File: src/rtl/pc_fetch_unit_pkg.sv
// Shared CPU definitions: datapath widths, reset PC and fetch-sequencer state encoding.
// Imported by the fetch unit, condition arbiter and register file.
package pc_fetch_unit_pkg;

    localparam int          CPU_ADDR_W   = 8;
    localparam int          CPU_DATA_W   = 8;
    localparam logic [7:0]  CPU_RESET_PC = 8'h00;

    typedef enum logic [1:0] {
        ST_FETCH   = 2'd0,
        ST_DELIVER = 2'd1,
        ST_HALTED  = 2'd2
    } fetch_state_e;

endpackage : pc_fetch_unit_pkg

File: src/rtl/pc_fetch_unit.sv
// Program counter and instruction-fetch sequencer: fetches one byte per instruction over
// imem req/ack, hands it to decode over valid/ready, and applies branch/halt decisions.
module pc_fetch_unit
    import pc_fetch_unit_pkg::*;
#(
    parameter int                ADDR_W   = CPU_ADDR_W,
    parameter int                DATA_W   = CPU_DATA_W,
    parameter logic [ADDR_W-1:0] RESET_PC = ADDR_W'(CPU_RESET_PC)
) (
    input  logic              clk,
    input  logic              rst_n,
    input  logic [ADDR_W-1:0] branch_target,
    input  logic              branch_taken,
    input  logic              stall,
    input  logic              halt,
    output logic              imem_req,
    output logic [ADDR_W-1:0] imem_addr,
    input  logic              imem_ack,
    input  logic [DATA_W-1:0] imem_rdata,
    output logic [DATA_W-1:0] instr_out,
    output logic [ADDR_W-1:0] instr_pc,
    output logic              instr_valid,
    input  logic              instr_ready
);

    fetch_state_e      state_q, state_d;
    logic [ADDR_W-1:0] pc_q, pc_d;
    logic [ADDR_W-1:0] instr_pc_q, instr_pc_d;
    logic [DATA_W-1:0] instr_q, instr_d;

    // NOTE: sequential state uses non-blocking assignments so every flop samples pre-edge values.
    always_ff @(posedge clk or negedge rst_n) begin
        if (!rst_n) begin
            state_q    <= ST_FETCH;
            pc_q       <= RESET_PC;
            instr_q    <= '0;
            instr_pc_q <= '0;
        end else begin
            state_q    <= state_d;
            pc_q       <= pc_d;
            instr_q    <= instr_d;
            instr_pc_q <= instr_pc_d;
        end
    end

    // NOTE: every comb output gets a default first so no path can infer a latch.
    always_comb begin
        state_d    = state_q;
        pc_d       = pc_q;
        instr_d    = instr_q;
        instr_pc_d = instr_pc_q;
        case (state_q)
            ST_FETCH: begin
                if (halt) begin
                    state_d = ST_HALTED;
                end else if (branch_taken) begin
                    // A same-cycle ack is dropped; the next request goes to the target.
                    pc_d = branch_target;
                end else if (!stall && imem_ack) begin
                    instr_d    = imem_rdata;
                    instr_pc_d = pc_q;
                    pc_d       = pc_q + 1'b1;
                    state_d    = ST_DELIVER;
                end
            end
            ST_DELIVER: begin
                if (halt) begin
                    state_d = ST_HALTED;
                end else if (branch_taken) begin
                    pc_d    = branch_target;
                    state_d = ST_FETCH;
                end else if (instr_ready) begin
                    state_d = ST_FETCH;
                end
            end
            ST_HALTED: begin
                state_d = ST_HALTED;
            end
            default: begin
                state_d = ST_FETCH;
            end
        endcase
    end

    always_comb begin
        imem_req    = 1'b0;
        instr_valid = 1'b0;
        imem_addr   = pc_q;
        instr_out   = instr_q;
        instr_pc    = instr_pc_q;
        case (state_q)
            // NOTE: rst_n gates the request so it stays low for the whole reset window.
            ST_FETCH:   imem_req    = rst_n && !stall;
            ST_DELIVER: instr_valid = 1'b1;
            default:    ;
        endcase
    end

endmodule : pc_fetch_unit

File: config.mk
export PLATFORM = ihp-sg13g2
export DESIGN_NAME = pc_fetch_unit
export DESIGN_NICKNAME = d
export VERILOG_FILES = /design/src/rtl/pc_fetch_unit_pkg.sv /design/src/rtl/pc_fetch_unit.sv
export SDC_FILE = /design/constraint.sdc
export NUM_CORES = 1
export LEC_CHECK = 0
export ABC_AREA = 1
export ABC_CLOCK_PERIOD_IN_PS = 1200
export BUFFER_PORTS_ARGS = -buffer_cell sg13g2_buf_2
export CAP_MARGIN = 20
export CORE_MARGIN = 20
export CORE_UTILIZATION = 40
export CTS_CLUSTER_DIAMETER = 30
export CTS_CLUSTER_SIZE = 6
export DETAILED_ROUTE_END_ITERATION = 10
export GPL_TIMING_DRIVEN = 1
export PLACE_DENSITY = 0.63
export SYNTH_ARGS = -nofsm -noshare
export SYNTH_HDL_FRONTEND = slang
export SYNTH_SLANG_ARGS = --single-unit
File: constraint.sdc
create_clock -name clk -period 1.2 [get_ports clk]
set_input_delay 0.24 -clock clk [delete_from_list [all_inputs] [get_ports clk]]
set_output_delay 0.24 -clock clk [all_outputs]
set_load 0.02 [all_outputs]
Word level (Yosys, flattened, before mapping)
Index checks and enable logic that the tools add are counted.

Add/subtract/negate cells: 1. Equality and inequality tests: 9. Mux-type cells: 15. Bitwise operators: 2. Reduce and logical (&&, ||, !) cells: 8.

Operators by type and width (number): 2-to-1 mux 8 bit (5); one-hot mux 8 bit (2 select lines) (1); 2-to-1 mux 2 bit (6); != test 3 bit (second input constant) (3); adder 8 x 1 -> 8 bit (second input constant) (1); != test 2 bit (second input constant) (3); one-hot mux 2 bit (3 select lines) (1); AND reduction 5 bit (1); != test 4 bit (second input constant) (1); AND reduction 4 bit (1); AND reduction 3 bit (1); == test 2 x 1 -> 1 bit (second input constant) (1); == test 2 bit (second input constant) (1); logical AND 1 bit (2); logical NOT 2 bit (1); 2-to-1 mux 1 bit (2); inverter 1 bit (2); nonzero test 2 bit (1); logical NOT 1 bit (1).

Register bits after elaboration: 26. Bits of input ports: 23. Output and inout port bits: 26. Word-level logic and storage cells: 39.

Longest topological paths before layout
Gate-level depths: netlist (run 1).

Depth after elaboration: 6. Gate-level depth with buffers: 8. Mapped depth without buffers: 8.

Worst setup path before layout (run 1)
OpenSTA, ideal clock, no wires.

Kind: flip-flop to flip-flop. Start: register pc_q[1], in the netlist imem_addr[1]. End: register pc_q[5], in the netlist imem_addr[5]. Arrival: 0.847 ns. Required time: 1.083 ns. Setup slack: 0.236 ns. Cell stages (with the launch flop): 7. Path buffers: 0. Path through: dfrbpq_1 > nand3_1 > nor3_1 > nand2_1 > o21ai_1 > nand2_1 > nand2b_1.

Word-level cells in the longest chain between the ends: 5.

Ends and longest elaborated chain: start, declared (line pc_fetch_unit.sv:27) `logic [ADDR_W-1:0] pc_q, pc_d;`; start signal, assigned (line pc_fetch_unit.sv:40) `pc_q <= pc_d;`; adder 8 x 1 -> 8 bit (line pc_fetch_unit.sv:62) `pc_d = pc_q + 1'b1;`; 2-to-1 mux 8 bit (line pc_fetch_unit.sv:59) `end else if (!stall && imem_ack) begin`; 2-to-1 mux 8 bit (line pc_fetch_unit.sv:56) `end else if (branch_taken) begin`; 2-to-1 mux 8 bit (line pc_fetch_unit.sv:54) `if (halt) begin`; one-hot mux 8 bit (2 select lines) (line pc_fetch_unit.sv:52) `case (state_q)`.

Every way passes these cells. The select of a mux whose other input is x is not followed. A chain may end at the register's enable or synchronous reset.

Worst setup path after layout (run 1)
Start: register pc_q[0], in the netlist imem_addr[0]. End: register pc_q[5], in the netlist imem_addr[5].

Same word-level chain as after synthesis.

==> results of run 1 <==
worst reg2reg max path, stage by stage, from the launching register on:
cell and delay, ns:
dfrbpq_1 0.23, nand3_1 0.14, nor3_1 0.23, nand2_1 0.12, o21ai_1 0.11, nand2_1 0.07, nand2b_1 0.04
worst max-delay path by stage:
stage / to / startpoint / slack (ns) / cells after the start
6_report: imem_addr[5] / imem_addr[0] / 0.14 / 6
3_3_place_gp: instr_pc[2] / halt / 0.13 / 6
3_5_place_dp: imem_addr[1] / halt / 0.07 / 9
4_1_cts: imem_addr[1] / state_q[1] / 0.14 / 8
2_1_floorplan: imem_addr[5] / imem_addr[1] / 0.24 / 6
5_1_grt: imem_addr[1] / state_q[1] / 0.05 / 8
flip-flops by register name, indices dropped and copies added (netlist names):
signal     flops
imem_addr      8
instr_out      8
instr_pc       8
state_q        2
layout by cell type, fill, tap and decap left out, drive strengths merged:
master,n
a21oi,9
a22oi,3
buf,64
dfrbpq,26
inv,14
mux2,11
nand2,22
nand2b,3
nand3,2
nand3b,1
nand4,2
nor2,9
nor2b,1
nor3,2
o21ai,11
cell families after synthesis:
logic type	count (synthesis)
AND/OR/NAND/NOR	42
flip-flops	26
AO/OA/AOI/OAI	23
buffers and inverters	14
multiplexers	11
where the power goes:
| part | switching [mW] | internal, mW |
|---|---|---|
| Sequential | 0.0243 | 1.22 |
| Combinational | 0.102 | 0.0729 |
| Clock | 0.184 | 0.159 |
routing by layer:
layer   global-route usage, %  part of all wire [%]  up-vias  routed length [um]
Metal1                      -                     -      538                   -
Metal2                   12.4                    51      455                2310
Metal3                   8.76                    48        8                2180
Metal4                      0                  0.62        0                  28
Metal5                      0                     0        -                   0
layout make-up:
type	count	area share, %
clock buffer	5	2.68
clock inverter	2	0.403
inverter	12	2.48
multi-input combinational	76	28.2
sequential	26	47.1
timing repair buffer	59	19.1
stage by stage:
stage                     worst slack (ns)  util (%)  cell area (sq um)  std cells  hold WS, ns
after detailed placement            0.0736      53.1               2620        173        0.280
after CTS                            0.140      54.8               2700        180        0.192
final                                0.142      54.8               2700        180        0.202
after floorplan                      0.236         -               2130        116        0.274
after global placement               0.127      53.1               2620        173        0.278
after global routing                0.0461      54.8               2700        180        0.189
==> flow_summary_export.csv, run 1 <==
group,metric,value,unit
worst_setup_path,critPathMaxStageDelay,0.23,ns
floorplanning,tap_cells,0,
worst_setup_path,worst_path_max_delay_cell,"dfrbpq_1",
clocking,clock_path_buffers,2,
clocking,ctsHtreeMaxLevel,2,
clocking,cts_tree,"built",
synth,synth-xor-area-share,0,%
grt,grt_pass1_vias,1101,
power_and_ir_drop,pwr_density_cell,651,mW/mm^2
worst_hold_path,min_path_type,"primary input to flip-flop",
clocking,holdBufCountCts,0,
placement,dp_hpwl,3720,um
synth,yosys-mux-area-fraction,9.39,%
sta,period_share,88.1,%
finish,antenna_cells,0,
sta,max_freq,0.946,GHz
finish,drive_gt1_share,32.8,%
synth,seq_area_frac_synth,59.9,%
clocking,clk_pin_slew,0.05,ns
status,status,"complete, no violations",
grt,grt_start_max_net_pins,9,
floorplanning,core,0.00493,sq mm
synth,yosysMostFrequentCell,"dfrbpq_1",
grt,grt_overflow,0,
clocking,cts.sinks,26,
route,drt_iter0_drc,52,
placement,place.gp.congestion,0.518,
worst_setup_path,r2r_cells,6,
finish,fillCellCount,289,
synth,syn_area_per_cell,18.3,sq um
synth,synth-seq-cells,26,
sta,hold_viol_final,0,
synth,synth_top_area_cell,"dfrbpq_1",
route,wl_per_cell,25.1,um
synth,yosysTopAreaCellShare,59.9,%
sta,tightest_slew,0.236,ns
worst_setup_path,cp_top_family,"simple AND/OR/NAND/NOR gates",
sta,drv_fanout,0,
clocking,cts_resized,0,
synth,synth_cell_types,20,
sta,finClkSkew,0.00671,ns
grt,antenna_found_initial,0,
synth,synth_compound_area_share,10.1,%
finish,area_delta_synth_final,27.1,%
finish,register_area,0.00127,sq mm
worst_setup_path,worstReg2RegEnd,"imem_addr[5]",
worst_setup_path,worstSetupPathType,"flip-flop to flip-flop",
synth,ys.warnings.count,1,
grt,grt_pass1_wl,7060,um
power_and_ir_drop,peakVddDrop,10.6,mV
route,drc,0,
sta,fin_crit,1.06,ns
synth,synth_comb_area_leader,"simple AND/OR/NAND/NOR gates",
worst_setup_path,cp_max_fo,5,
worst_setup_path,ff2ff_setup_slack,0.14,ns
job,maxCapViolations,0,
finish,multi_input_area,762,sq um
route,wl,4510,um
placement,io_buffers,48,
clocking,cts_root_buf,"buf_4",
floorplanning,rows,18,
power_and_ir_drop,power,1.76,mW
worst_hold_path,hp-start,"halt",
synth,yosys.area_share.simple,16.4,%
finish,fin_nets,203,
clocking,cts_setup_buffers,0,
worst_setup_path,cp-start-kind,"flip-flop",
clocking,numCtsBuffers,5,
synth,syn_area,0.00213,sq mm
worst_hold_path,hold_depth,2,
worst_setup_path,critPathCaptureType,"flip-flop",
synth,syn_inst,116,
synth,synth_ff_type,"dfrbpq_1",
floorplanning,initial_utilization,43.1,%
power_and_ir_drop,p_leak,152,nW
route,vias,1001,
route,firstDrtPassIters,4,
grt,track_usage,5.18,%
synth,syn-num-nets,139,
floorplanning,die_area,0.0127,sq mm
synth,ys_top_cells_by_area,"dfrbpq_1 (60%), mux2_1 (9.4%), nand2_1 (6.8%)",
worst_setup_path,arrival,1.14,ns
clocking,worstSkewPairLatency,0.19,ns
synth,synthTopCellsByCount,"dfrbpq_1 (26), nand2_1 (20), inv_1 (11), mux2_1 (11), o21ai_1 (11)",
floorplanning,die_h,113,um
sta,setup_viol,0,
route,antenna_left,0,
sta,fin_setup_tns,0,ns
worst_hold_path,whs_endpoint,"state_q[0]",
worst_setup_path,cpMostUsedCell,"nand2_1",
sta,relSlewSlack,90.6,%
floorplanning,io_pins,49,
sta,slew_viol_final,0,
worst_setup_path,cp_cell_sequence,"nand3_1 > nor3_1 > nand2_1 > o21ai_1 > nand2_1 > nand2b_1",
sta,grt_setup_unrepaired,"false",
worst_setup_path,cp_num_buf_inv,0,
route,via_per_inst,5.56,
worst_setup_path,r2r_start,"imem_addr[0]",
floorplanning,die_x,113,um
worst_setup_path,worst_ep_required_time,1.28,ns
(Power assumes the default switching activity.)
==> run 2, diff against run 1 <==
--- a/config.mk
+++ b/config.mk
@@ -9,7 +9,7 @@
 export ABC_CLOCK_PERIOD_IN_PS = 1200
 export BUFFER_PORTS_ARGS = -buffer_cell sg13g2_buf_2
 export CAP_MARGIN = 20
-export CORE_MARGIN = 20
+export CORE_MARGIN = 25
 export CORE_UTILIZATION = 40
 export CTS_CLUSTER_DIAMETER = 30
 export CTS_CLUSTER_SIZE = 6
==> flow_summary_export.csv, run 2 (synthesized netlist as in run 1, its figures left out) <==
group,metric,value,unit
finish,antenna_cells,0,
sta,fin_crit,1.06,ns
worst_setup_path,arrival,1.14,ns
placement,io_buffers,48,
power_and_ir_drop,power_frac_clock,19.7,%
worst_setup_path,critPathLaunch,"imem_addr[1]",
worst_setup_path,cp_max_fo,5,
finish,area_delta_synth_final,27.6,%
placement,place.gp.congestion,0.509,
finish,layout_common_cells,"buf_2 (48), dfrbpq_1 (26), nand2_1 (20), inv_1 (12)",
sta,grt_setup_unrepaired,"false",
route,wl,4660,um
grt,track_usage,4.48,%
worst_setup_path,worst_ep_required_time,1.28,ns
worst_setup_path,r2r_start,"imem_addr[1]",
clocking,cts_root_buf,"buf_4",
clocking,clk_pin_slew,0.05,ns
power_and_ir_drop,power,1.76,mW
sta,tightest_slew,0.226,ns
grt,antenna_found_initial,0,
sta,max_freq,0.940,GHz
sta,fin_setup_tns,0,ns
floorplanning,die_area,0.0151,sq mm
floorplanning,die_h,123,um
clocking,cts.sinks,26,
route,via_per_inst,5.61,
sta,setup_viol,0,
route,antenna_left,0,
finish,final_common_cell,"buf_2",
grt,grt_start_max_net_pins,9,
route,drt_iter0_drc,60,
floorplanning,io_pins,49,
worst_setup_path,r2r_cells,6,
clocking,numCtsBuffers,5,
clocking,holdBufCountCts,0,
floorplanning,core,0.00490,sq mm
worst_setup_path,cp_cell_sequence,"nand3_1 > nor3_1 > nand3_1 > nand2_1 > a21oi_1 > nor2_1",
sta,finClkSkew,0.00695,ns
grt,grt_overflow,0,
clocking,ctsHtreeMaxLevel,2,
grt,grt_pass1_wl,7380,um
worst_setup_path,cp-start-kind,"flip-flop",
worst_setup_path,critPathCaptureType,"flip-flop",
sta,drv_fanout,0,
power_and_ir_drop,power_frac_seq,70.7,%
sta,slew_viol_final,0,
worst_setup_path,worst_path_max_delay_cell,"dfrbpq_1",
floorplanning,rows,18,
sta,hold_viol_final,0,
worst_setup_path,worstSetupPathType,"flip-flop to flip-flop",
route,wl_per_cell,26.2,um
floorplanning,die_x,123,um
power_and_ir_drop,switchingPower,312,uW
placement,dp_hpwl,3870,um
sta,period_share,88.7,%
worst_setup_path,ff2ff_setup_slack,0.14,ns
worst_hold_path,min_path_type,"primary input to flip-flop",
finish,fin_nets,201,
grt,grt_pass1_vias,1091,
worst_setup_path,critPathMaxStageDelay,0.24,ns
worst_setup_path,worstReg2RegEnd,"imem_addr[7]",
sta,relSlewSlack,91.0,%
power_and_ir_drop,swShare,17.7,%
clocking,clock_path_buffers,2,
power_and_ir_drop,pwr_density_cell,649,mW/mm^2
power_and_ir_drop,p_leak,150,nW
clocking,cts_tree,"built",
clocking,worstSkewPairLatency,0.20,ns
power_and_ir_drop,p_comb_share,9.6,%
job,maxCapViolations,0,
status,status,"complete, no violations",
worst_setup_path,cp-endpoint,"imem_addr[7]",
floorplanning,initial_utilization,43.4,%
power_and_ir_drop,peakVddDrop,4.06,mV
route,vias,998,
route,drc,0,
finish,drive_gt1_share,34.3,%
power_and_ir_drop,intPower,1.45,mW
worst_setup_path,cpMostUsedCell,"nand3_1",
floorplanning,tap_cells,0,
route,firstDrtPassIters,2,
-- run 2: cell count changes in the layout (fill, tap and decap cells not counted) --
| cell | before | now |
|---|---|---|
| buf_1 | 10 | 7 |
| buf_2 | 49 | 48 |
| buf_4 | 5 | 6 |
| buf_8 | 0 | 1 |
| inv_1 | 13 | 12 |
| inv_2 | 1 | 2 |
-- run 2: worst max-delay path, delay by kind of cell (launching register included) --
kind / cells / cell delay (ns)
flip-flops: 1 / 0.24
AND/OR/NAND/NOR: 5 / 0.65
AO/OA/AOI/OAI: 1 / 0.06
-- run 2: power by group through the flow --
stage	sequential (mW)	clock, mW	combinational, mW
finish	1.24	0.347	0.169
global route	1.25	0.390	0.191
CTS	1.24	0.358	0.174
detailed placement	1.26	0	0.173
global placement	1.26	0	0.173
floorplan	1.29	0	0.0481
-- run 2: worst min path at each step --
| stage | from | end | depth (start not counted) |
|---|---|---|---|
| 6_report | halt | state_q[0] | 2 |
| 2_1_floorplan | state_q[0] | state_q[1] | 1 |
| 3_5_place_dp | instr_pc[5] | instr_pc[5] | 2 |
| 5_1_grt | halt | state_q[0] | 2 |
| 4_1_cts | halt | state_q[0] | 2 |
| 3_3_place_gp | instr_pc[4] | instr_pc[4] | 2 |
-- run 2: per-stage QoR --
step / setup WS [ns] / hold slack (ns) / utilization [%] / std cells / area, sq um
6_report: 0.136 / 0.206 / 55.4 / 178 / 2710
5_1_grt: 0.0155 / 0.186 / 55.4 / 178 / 2710
4_1_cts: 0.132 / 0.195 / 55.3 / 178 / 2710
3_5_place_dp: 0.0780 / 0.286 / 53.6 / 171 / 2630
3_3_place_gp: 0.118 / 0.278 / 53.6 / 171 / 2630
2_1_floorplan: 0.236 / 0.274 / - / 116 / 2130
-- run 2: area by class of cell --
type / count / area (sq um)
Timing Repair Buffer: 57 / 524
Inverter: 12 / 68.9
Clock buffer: 5 / 72.6
Sequential cell: 26 / 1270
Multi-Input combinational cell: 76 / 762
Fill cell: 280 / 2190
Clock inverter: 2 / 10.9
-- run 2: per-layer routing --
layer | global-route usage, % | wire, um | part of all wire, % | vias up
Metal5 | 0 | 0 | 0 | -
Metal2 | 10.3 | 2380 | 51 | 456
Metal4 | 0 | 13 | 0.28 | 0
Metal1 | - | - | - | 538
Metal3 | 7.85 | 2270 | 49 | 4
-- run 2: timing repair --
item | 4_1_cts | 5_1_grt
setup endpoints to repair | 0 | 2
resized for setup | 0 | 1
setup buffers | 0 | 0
==> run 3, diff against run 2 <==
--- a/config.mk
+++ b/config.mk
@@ -5,7 +5,7 @@
 export SDC_FILE = /design/constraint.sdc
 export NUM_CORES = 1
 export LEC_CHECK = 0
-export ABC_AREA = 1
+export ABC_AREA = 0
 export ABC_CLOCK_PERIOD_IN_PS = 1200
 export BUFFER_PORTS_ARGS = -buffer_cell sg13g2_buf_2
 export CAP_MARGIN = 20
@@ -15,7 +15,7 @@
 export CTS_CLUSTER_SIZE = 6
 export DETAILED_ROUTE_END_ITERATION = 10
 export GPL_TIMING_DRIVEN = 1
-export PLACE_DENSITY = 0.63
+export PLACE_DENSITY = 0.62
 export SYNTH_ARGS = -nofsm -noshare
 export SYNTH_HDL_FRONTEND = slang
 export SYNTH_SLANG_ARGS = --single-unit
==> flow_summary_export.csv, run 3 <==
group,metric,value,unit
synth,syn-num-nets,155,
finish,fillCellCount,357,
power_and_ir_drop,swShare,27.9,%
sta,slew_viol_final,0,
worst_hold_path,hold_depth,2,
clocking,cts.sinks,26,
clocking,cts_root_buf,"buf_4",
route,drc,0,
power_and_ir_drop,power_frac_clock,11.4,%
worst_setup_path,worstReg2RegEnd,"instr_pc[1]",
placement,io_buffers,48,
finish,final_common_cell,"buf_2",
power_and_ir_drop,switchingPower,816,uW
finish,final_util,50.0,%
worst_hold_path,whs_endpoint,"state_q[0]",
status,status,"complete, no violations",
synth,synthTopCellsByCount,"dfrbpq_1 (26), o21ai_1 (17), nand2_1 (13)",
worst_setup_path,critPathLaunch,"state_q[0]",
route,wl_per_cell,27.6,um
synth,synth_top_area_cell,"dfrbpq_1",
synth,syn_area_per_cell,18.1,sq um
finish,layout_common_cells,"buf_2 (49), dfrbpq_1 (26), o21ai_1 (17), nand2_1 (13), buf_1 (13)",
worst_setup_path,cp_top_family,"simple AND/OR/NAND/NOR gates",
placement,dp_hpwl,4360,um
worst_setup_path,r2r_cells,5,
clocking,worstSkewPairLatency,0.19,ns
clocking,clock_path_buffers,2,
worst_setup_path,cp_max_fo,8,
finish,fin_nets,215,
sta,drv_fanout,0,
power_and_ir_drop,intPower,2.11,mW
sta,tightest_slew,0.205,ns
sta,max_freq,0.957,GHz
synth,seq_area_frac_synth,53.4,%
route,firstDrtPassIters,4,
job,maxCapViolations,0,
sta,fin_setup_tns,0,ns
route,wl,5300,um
finish,area_delta_synth_final,20.9,%
clocking,holdBufCountCts,0,
worst_setup_path,critPathMaxStageDelay,0.24,ns
clocking,cts_setup_buffers,0,
floorplanning,die_h,127,um
finish,register_area,0.00127,sq mm
worst_setup_path,arrival,1.11,ns
finish,antenna_cells,0,
finish,drive_gt1_share,29.7,%
synth,yosysTopAreaCellShare,53.4,%
clocking,cts_tree,"built",
sta,setup_viol,0,
floorplanning,die_area,0.0162,sq mm
floorplanning,initial_utilization,41.3,%
power_and_ir_drop,p_leak,191,nW
synth,ys.warnings.count,1,
clocking,numCtsBuffers,5,
finish,multi_input_area,925,sq um
worst_setup_path,cp-start-kind,"flip-flop",
grt,grt_pass1_vias,1236,
synth,syn_area,0.00238,sq mm
sta,grt_setup_unrepaired,"false",
worst_hold_path,min_path_type,"primary input to flip-flop",
placement,place.gp.congestion,0.518,
floorplanning,rows,20,
floorplanning,die_x,127,um
worst_setup_path,critPathCaptureType,"flip-flop",
power_and_ir_drop,peakVddDrop,5.35,mV
route,antenna_left,0,
worst_setup_path,crit_cells,5,
worst_setup_path,cp_num_buf_inv,2,
clocking,clk_pin_slew,0.05,ns
floorplanning,io_pins,49,
route,vias,1159,
worst_setup_path,ff2ff_setup_slack,0.16,ns
worst_hold_path,hp-start,"instr_ready",
synth,synth_ff_type,"dfrbpq_1",
route,via_per_inst,6.04,
power_and_ir_drop,pwr_density_cell,1010,mW/mm^2
floorplanning,tap_cells,0,
clocking,ctsHtreeMaxLevel,2,
grt,grt_pass1_wl,8110,um
worst_setup_path,worstSetupPathType,"flip-flop to flip-flop",
sta,hold_viol_final,0,
synth,ys_top_cells_by_area,"dfrbpq_1 (53%), o21ai_1 (6.5%), mux2_1 (6.1%)",
synth,synth-seq-cells,26,
sta,finClkSkew,0.00481,ns
power_and_ir_drop,p_comb_share,29.6,%
worst_setup_path,r2r_start,"state_q[0]",
route,drt_iter0_drc,64,
grt,grt_start_max_net_pins,9,
worst_setup_path,worst_ep_required_time,1.26,ns
clocking,cts_resized,0,
grt,grt_overflow,0,
sta,period_share,87.1,%
sta,relSlewSlack,91.8,%
floorplanning,core,0.00577,sq mm
synth,yosysMostFrequentCell,"dfrbpq_1",
worst_setup_path,worst_path_max_delay_cell,"dfrbpq_1",
synth,synth_cell_types,26,
grt,track_usage,4.61,%
worst_setup_path,cp_cell_sequence,"nor3_2 > nand3_1 > buf_2 > buf_1 > o21ai_1",
grt,antenna_found_initial,0,
synth,syn_inst,132,
power_and_ir_drop,power_frac_seq,59.1,%
sta,fin_crit,1.04,ns
## run 3: cell count changes after synthesis, sizes merged, moves of 3 or more
cell,delta
a22oi,+4
a21oi,-8
mux2,-3
nand2,-9
nor2,-5
nand3,+7
o21ai,+6
and2,+3
buf,+7
nand3b,+4
a221oi,+3
a21o,+4
## run 3: how the worst max path moves through the flow
| stage | slack (ns) | endpoint |
|---|---|---|
| 2_1_floorplan | 0.28 | imem_addr[6] |
| 3_3_place_gp | 0.16 | imem_addr[2] |
| 3_5_place_dp | 0.13 | instr_pc[1] |
| 4_1_cts | 0.15 | instr_pc[1] |
| 5_1_grt | 0.06 | instr_pc[1] |
| 6_report | 0.16 | instr_pc[1] |
## run 3: cell families after synthesis
logic type,Yosys count,share of synthesized area (%)
buffers and inverters,20,7.76
multiplexers,8,6.09
flip-flops,26,53.4
AND/OR/NAND/NOR,46,18.7
AO/OA/AOI/OAI,32,14.0
## run 3: layout make-up
| type | count | area share, % |
|---|---|---|
| Clock buffer | 5 | 2.52 |
| Multi-Input combinational cell | 86 | 32.1 |
| Sequential cell | 26 | 44.2 |
| Inverter | 11 | 2.14 |
| Timing Repair Buffer | 62 | 18.7 |
| Clock inverter | 2 | 0.378 |
## run 3: per-layer routing
layer	wire length [um]	vias to the layer above	track usage [%]	share of wire, %
Metal5	0	-	0	0
Metal4	61	0	0	1.2
Metal3	2300	16	7.21	43
Metal2	2940	531	11.8	55
Metal1	-	612	-	-
## run 3: metrics by stage
stage | cells | instance area (sq um) | hold slack, ns | total power [mW] | setup WS, ns
2_1_floorplan | 132 | 2380 | 0.320 | 2.25 | 0.277
3_3_place_gp | 185 | 2800 | 0.271 | 2.61 | 0.158
3_5_place_dp | 185 | 2800 | 0.275 | 2.62 | 0.128
4_1_cts | 192 | 2880 | 0.180 | 2.96 | 0.150
5_1_grt | 192 | 2880 | 0.174 | 3.10 | 0.0581
6_report | 192 | 2880 | 0.190 | 2.93 | 0.155
## run 3: power groups by stage
stage / Clock (mW) / Sequential (mW) / Combinational (mW)
after global placement: 0 / 1.74 / 0.868
final: 0.332 / 1.73 / 0.865
after CTS: 0.343 / 1.73 / 0.879
after floorplan: 0 / 1.88 / 0.366
after global routing: 0.375 / 1.77 / 0.960
after detailed placement: 0 / 1.75 / 0.873
